===== src/rtl/physics_spi_pkg.sv =====
// Shared frame geometry and receiver state encoding for the MCU-to-FPGA SPI link.
package physics_spi_pkg;

  localparam int WORD_W    = 16;
  localparam int NUM_WORDS = 3;
  localparam int FRAME_W   = WORD_W * NUM_WORDS;
  localparam int BITCNT_W  = $clog2(FRAME_W + 1);

  typedef logic signed [WORD_W-1:0] word_t;
  typedef logic [FRAME_W-1:0]       frame_t;

  typedef enum logic [1:0] {
    IDLE = 2'd0,
    RECV = 2'd1,
    DONE = 2'd2
  } spi_rx_state_t;

endpackage


===== src/rtl/frame_fifo.sv =====
// Synchronous frame FIFO whose head entry is held in a register, so rd_valid/rd_data
// change only on clock edges and the next entry is visible the cycle after a pop.
module frame_fifo #(
  parameter int WIDTH = 48,
  parameter int DEPTH = 4
) (
  input  logic             clk,
  input  logic             reset,
  input  logic             push,
  input  logic [WIDTH-1:0] wr_data,
  input  logic             pop,
  output logic             rd_valid,
  output logic [WIDTH-1:0] rd_data,
  output logic             full
);

  localparam int PTR_W = $clog2(DEPTH);
  localparam int CNT_W = $clog2(DEPTH) + 1;

  logic [WIDTH-1:0] mem [DEPTH];
  logic [PTR_W-1:0] wr_ptr;
  logic [PTR_W-1:0] rd_ptr;
  logic [PTR_W-1:0] rd_ptr_nxt;
  logic [CNT_W-1:0] count;
  logic [CNT_W-1:0] count_nxt;
  logic             pop_ok;
  logic             push_ok;
  logic             head_from_push;

  assign full    = (count == CNT_W'(DEPTH));
  assign pop_ok  = pop && rd_valid;
  // A pop in the same cycle frees the slot, so a push into a full FIFO still lands.
  assign push_ok = push && (!full || pop_ok);

  // The new head is the word being written when nothing older survives this cycle.
  assign head_from_push = push_ok &&
                          ((count == '0) || ((count == CNT_W'(1)) && pop_ok));

  always_comb begin
    rd_ptr_nxt = rd_ptr;
    count_nxt  = count;
    if (pop_ok) begin
      rd_ptr_nxt = rd_ptr + PTR_W'(1);
    end
    if (push_ok && !pop_ok) begin
      count_nxt = count + CNT_W'(1);
    end else if (pop_ok && !push_ok) begin
      count_nxt = count - CNT_W'(1);
    end
  end

  always_ff @(posedge clk) begin
    if (push_ok) begin
      mem[wr_ptr] <= wr_data;
    end
  end

  always_ff @(posedge clk) begin
    if (reset) begin
      wr_ptr   <= '0;
      rd_ptr   <= '0;
      count    <= '0;
      rd_valid <= 1'b0;
      rd_data  <= '0;
    end else begin
      if (push_ok) begin
        wr_ptr <= wr_ptr + PTR_W'(1);
      end
      rd_ptr   <= rd_ptr_nxt;
      count    <= count_nxt;
      rd_valid <= (count_nxt != '0);
      if (head_from_push) begin
        rd_data <= wr_data;
      end else if (count_nxt != '0) begin
        rd_data <= mem[rd_ptr_nxt];
      end
    end
  end

endmodule


===== src/rtl/spi_frame_deserializer.sv =====
// Oversampling SPI mode-0 receiver: synchronises sclk/sdi/cs_n into clk, assembles
// 48-bit {x,y,z} frames and queues them for the physics core via valid/ready.
module spi_frame_deserializer
  import physics_spi_pkg::*;
#(
  parameter int SYNC_STAGES = 2,
  parameter int FIFO_DEPTH  = 4
) (
  input  logic               clk,
  input  logic               reset,
  input  logic               sclk,
  input  logic               sdi,
  input  logic               cs_n,
  output logic               out_valid,
  input  logic               out_ready,
  output logic [FRAME_W-1:0] out_data,
  output logic               frame_err,
  output logic               overflow
);

  localparam logic [1:0] ST_IDLE = 2'(IDLE);
  localparam logic [1:0] ST_RECV = 2'(RECV);
  localparam logic [1:0] ST_DONE = 2'(DONE);

  logic [SYNC_STAGES-1:0] sclk_sync;
  logic [SYNC_STAGES-1:0] sdi_sync;
  logic [SYNC_STAGES-1:0] cs_n_sync;
  logic                   sclk_prev;
  logic                   cs_n_prev;
  logic                   sclk_s;
  logic                   sdi_s;
  logic                   cs_n_s;
  logic                   sclk_rise;
  logic                   cs_fall;

  logic [1:0]             state;
  logic [BITCNT_W-1:0]    bit_cnt;
  frame_t                 shift;
  logic                   push_req;
  logic                   fifo_full;
  logic                   pop;

  // sdi is taken from the same stage as sclk so the sampled bit matches the detected edge.
  always_ff @(posedge clk) begin
    if (reset) begin
      sclk_sync <= '0;
      sdi_sync  <= '0;
      cs_n_sync <= '0;
      sclk_prev <= 1'b0;
      cs_n_prev <= 1'b0;
    end else begin
      sclk_sync <= {sclk_sync[SYNC_STAGES-2:0], sclk};
      sdi_sync  <= {sdi_sync[SYNC_STAGES-2:0], sdi};
      cs_n_sync <= {cs_n_sync[SYNC_STAGES-2:0], cs_n};
      sclk_prev <= sclk_sync[SYNC_STAGES-1];
      cs_n_prev <= cs_n_sync[SYNC_STAGES-1];
    end
  end

  assign sclk_s    = sclk_sync[SYNC_STAGES-1];
  assign sdi_s     = sdi_sync[SYNC_STAGES-1];
  assign cs_n_s    = cs_n_sync[SYNC_STAGES-1];
  assign sclk_rise = sclk_s && !sclk_prev;
  // cs_n_prev clears on reset, so a cs_n held low through reset never looks like a new frame.
  assign cs_fall   = cs_n_prev && !cs_n_s;

  always_ff @(posedge clk) begin
    if (reset) begin
      state     <= ST_IDLE;
      bit_cnt   <= '0;
      shift     <= '0;
      push_req  <= 1'b0;
      frame_err <= 1'b0;
    end else begin
      push_req  <= 1'b0;
      frame_err <= 1'b0;
      case (state)
        ST_IDLE: begin
          if (cs_fall) begin
            state   <= ST_RECV;
            bit_cnt <= '0;
            shift   <= '0;
          end
        end
        ST_RECV: begin
          if (cs_n_s) begin
            frame_err <= (bit_cnt != '0);
            state     <= ST_IDLE;
          end else if (sclk_rise) begin
            shift   <= {shift[FRAME_W-2:0], sdi_s};
            bit_cnt <= bit_cnt + BITCNT_W'(1);
            if (bit_cnt == BITCNT_W'(FRAME_W - 1)) begin
              push_req <= 1'b1;
              state    <= ST_DONE;
            end
          end
        end
        ST_DONE: begin
          if (cs_n_s) begin
            state <= ST_IDLE;
          end
        end
        default: state <= ST_IDLE;
      endcase
    end
  end

  assign pop = out_valid && out_ready;

  always_ff @(posedge clk) begin
    if (reset) begin
      overflow <= 1'b0;
    end else if (push_req && fifo_full && !pop) begin
      overflow <= 1'b1;
    end
  end

  frame_fifo #(
    .WIDTH (FRAME_W),
    .DEPTH (FIFO_DEPTH)
  ) u_fifo (
    .clk      (clk),
    .reset    (reset),
    .push     (push_req),
    .wr_data  (shift),
    .pop      (pop),
    .rd_valid (out_valid),
    .rd_data  (out_data),
    .full     (fifo_full)
  );

endmodule


===== config.mk =====
export PLATFORM = ihp-sg13g2
export DESIGN_NAME = spi_frame_deserializer
export DESIGN_NICKNAME = d
export VERILOG_FILES = /design/src/rtl/physics_spi_pkg.sv /design/src/rtl/frame_fifo.sv /design/src/rtl/spi_frame_deserializer.sv
export SDC_FILE = /design/constraint.sdc
export NUM_CORES = 1
export LEC_CHECK = 0
export ABC_AREA = 1
export ABC_CLOCK_PERIOD_IN_PS = 2300
export BUFFER_PORTS_ARGS = -buffer_cell sg13g2_buf_2
export CAP_MARGIN = 5
export CORE_MARGIN = 20
export CORE_UTILIZATION = 45
export DETAILED_ROUTE_END_ITERATION = 6
export HOLD_SLACK_MARGIN = 0.05
export SYNTH_ARGS = -nofsm -noshare
export SYNTH_HDL_FRONTEND = slang
export SYNTH_SLANG_ARGS = --single-unit

===== constraint.sdc =====
create_clock -name clk -period 2.3 [get_ports clk]
set_clock_uncertainty 0.2 [all_clocks]
set_input_delay 0.345 -clock clk [delete_from_list [all_inputs] [get_ports clk]]
set_output_delay 0.345 -clock clk [all_outputs]
set_load 0.05 [all_outputs]

==> flow_metrics.tcl <==
set metrics [dict create \
    syn2layout_area_growth_pct 18.92 \
    final_cell_area_um2 33230 \
    cts_tree "done" \
    final_layout_size_suffix_gt1_share_pct 8.584 \
    yosys-top-cells-area "dfrbpq_1 (55%), nand2_1 (12%), o21ai_1 (8.1%), nand3_1 (4.4%), nand2b_1 (3.1%)" \
    synth_cell_types 28 \
    core_region_area_um2 61090 \
    drc 0 \
    firstDrtPassIters 4 \
    cts_htree_levels 3 \
    synth-main-ff-cell "dfrbpq_1" \
    port_buffers 56 \
    yosys.area.top_type_share_pct 55.23 \
    die_y_um 289.2 \
    worstPathCellList "nor2_2 -> nand2_2 -> nand3_1 -> nand2_2 -> nor2b_1 -> nor2_1 -> buf_2 -> buf_2 -> buf_1 -> nand4_1 -> nand2_1 -> nor2b_1" \
    clk_pin_slew_worst_paths_ns 0.03 \
    worstMarginPinSlew_ns 0.4175 \
    cpMaxStageDelayCell "nor2_1" \
    gp_congestion 0.5091 \
    crit_path_end_kind "register" \
    setup_viol 0 \
    post_cts_resized 0 \
    hold_class "register to register" \
    slew_headroom_pct 83.35 \
    diodes 0 \
    initial_core_util_pct 45.74 \
    yosysWarnings 1 \
    grt.total_usage_pct 8.581 \
    clk_path_buf_depth 3 \
    clock.fmax_mhz 487.8 \
    ir_drop_uv 12390 \
    grt_max_degree 9 \
    drv_cap 0 \
    synth_common_cells "nand2_1 (444), dfrbpq_1 (315), o21ai_1 (249)" \
    die_w_um 289.2 \
    start_kind "register" \
    status "finished, final reports clean" \
    routed_wl_um 54910 \
    postRouteAntennaNets 0 \
    path_buf_inv 3 \
    overflow 0 \
    fin_cells 2295 \
    cts_root_buf "buf_8" \
    cts_num_sinks 315 \
    drv_fanout 0 \
    power.leakage_nw 1898 \
    critical_path_arrival_ns 2.04 \
    crit_family "simple AND/OR/NAND/NOR gates" \
    finalCritPeriodShare_pct 89.14 \
    place_area_um2 31090 \
    dieArea_um2 83630 \
    dpl.hpwl_um 42140 \
    via_per_inst 5.525 \
    cp.required_ns 2.29 \
    finalHoldViolations 0 \
    nWellTaps 0 \
    synth_cells 1784 \
    placed_cells 2241 \
    yosysMostFrequentCell "nand2_1" \
    io_pins 57 \
    routedWlPerCell_um 23.92 \
    grt_antenna_before_repair 0 \
    syn_area_um2 27940 \
    crit_path_max_incr_delay_ns 0.27 \
    final_nets 2302 \
    min_period_ns 2.050 \
    synth_top_cell_by_area "dfrbpq_1" \
    ys_seq_area_share_pct 55.23 \
    grt_pass1_vias 12940 \
    cp_max_fo 8 \
    cts-buffers-inserted 49 \
    grt_pass1_wl_um 86640 \
    setup_tns_ns 0 \
    drtIter0Drc 678 \
    ys_ff_latch 315 \
    insertion_delay_ns 0.31 \
    p_per_area_nw_per_um2 482.6 \
    slew_violations 0 \
    row_count 65 \
    syn_avg_cell_area_um2 15.66 \
    route.vias.total 12680 \
    path_class "register to register" \
    rsz0062_at_grt "no" \
]
==> worst reg2reg max path, stage by stage, from the launching register on <==
cell and delay [ns]:
dfrbpq_1 0.23, nor2_2 0.08, nand2_2 0.04, nand3_1 0.20
nand2_2 0.08, nor2b_1 0.04, nor2_1 0.27, buf_2 0.20
buf_2 0.13, buf_1 0.21, nand4_1 0.16, nand2_1 0.05
nor2b_1 0.04
==> what timing repair did <==
action | CTS | global route
setup buffers | 0 | 0
hold buffers | 4 | 0
endpoints found under the hold margin | 6 | 0
==> cell families (layout without fill, tap and decap cells) <==
group,count (synthesis),after routing,share of synthesized area (%)
compound gates,322,322,10.77
xor+xnor,6,6,0.3117
buf+inv,231,428,6.955
flops,315,315,55.23
other cells,1,315,0.02597
simple gates,909,909,26.71
==> registers in the layout (all words and copies together), names as in the netlist, 3 cells and up <==
signal          flops
shift              48
bit_cnt             6
u_fifo.count        3
u_fifo.mem        192
u_fifo.rd_data     48
==> power breakdown <==
part           internal, mW  switching [mW]
Clock                  2.87            1.58
Combinational          1.25            2.31
Sequential             7.88           0.141
Total                  12.0            4.04
==> path summary, 6_finish.rpt <==
path                            cells past startpoint                 end  slack (ns)             from
worst max-delay path                               12  u_fifo.rd_data[22]        0.25  u_fifo.count[0]
worst min-delay path                                1        cs_n_sync[1]        0.05     cs_n_sync[0]
worst max register to register                     12  u_fifo.rd_data[22]        0.25  u_fifo.count[0]
worst min register to register                      1        cs_n_sync[1]        0.05     cs_n_sync[0]
==> final cells by class <==
| class | count | area (µm²) |
|---|---|---|
| Tie cell | 315 | 2286 |
| Multi-Input combinational cell | 1237 | 10560 |
| Timing Repair Buffer | 284 | 2361 |
| Sequential cell | 315 | 15430 |
| Clock buffer | 50 | 2072 |
| Inverter | 94 | 517.1 |
| Fill cell | 3421 | 27860 |
==> through the flow <==
stage	power [mW]	hold WS, ns	util, %	setup slack, ns
after floorplan	10.81	0.04636	-	0.6590
after global placement	11.63	0.04903	50.88	0.1226
after detailed placement	11.64	0.04776	50.89	0.09488
after CTS	16.11	0.05494	54.39	0.2647
after global routing	16.65	0.06294	54.39	0.1390
final	16.03	0.05485	54.39	0.2498
==> layer usage <==
metal / track usage (%) / wire [µm] / vias up
Metal3: 13.61 / 23960 / 233
Metal4: 0.2252 / 1731 / 2
Metal5: 0 / 26 / -
Metal2: 21.29 / 29190 / 5686
Metal1: - / - / 6760
==> cell usage in the layout, fill, tap and decap left out <==
master,netlist,layout
buf_1,55,188
nand3_1,137,137
nor2_2,9,9
inv_2,3,3
tiehi,1,315
buf_16,3,41
nor2_1,81,81
nand2_2,22,22
o21ai_1,249,249
nand2b_1,95,95
nor4_1,1,1
and2_1,26,26
inv_1,91,91
dfrbpq_1,315,315
nand2_1,444,444
xor2_1,2,2
buf_4,16,7
a21oi_2,16,16
nor3_2,4,4
buf_2,57,81
nor2b_1,35,35
nand3b_1,1,1
nand4_1,42,42
nor3_1,11,11
a21oi_1,57,57
xnor2_1,4,4
buf_8,6,13
dlygate4sd3_1,0,4
nor2b_2,1,1
(Power assumes the default switching activity.)
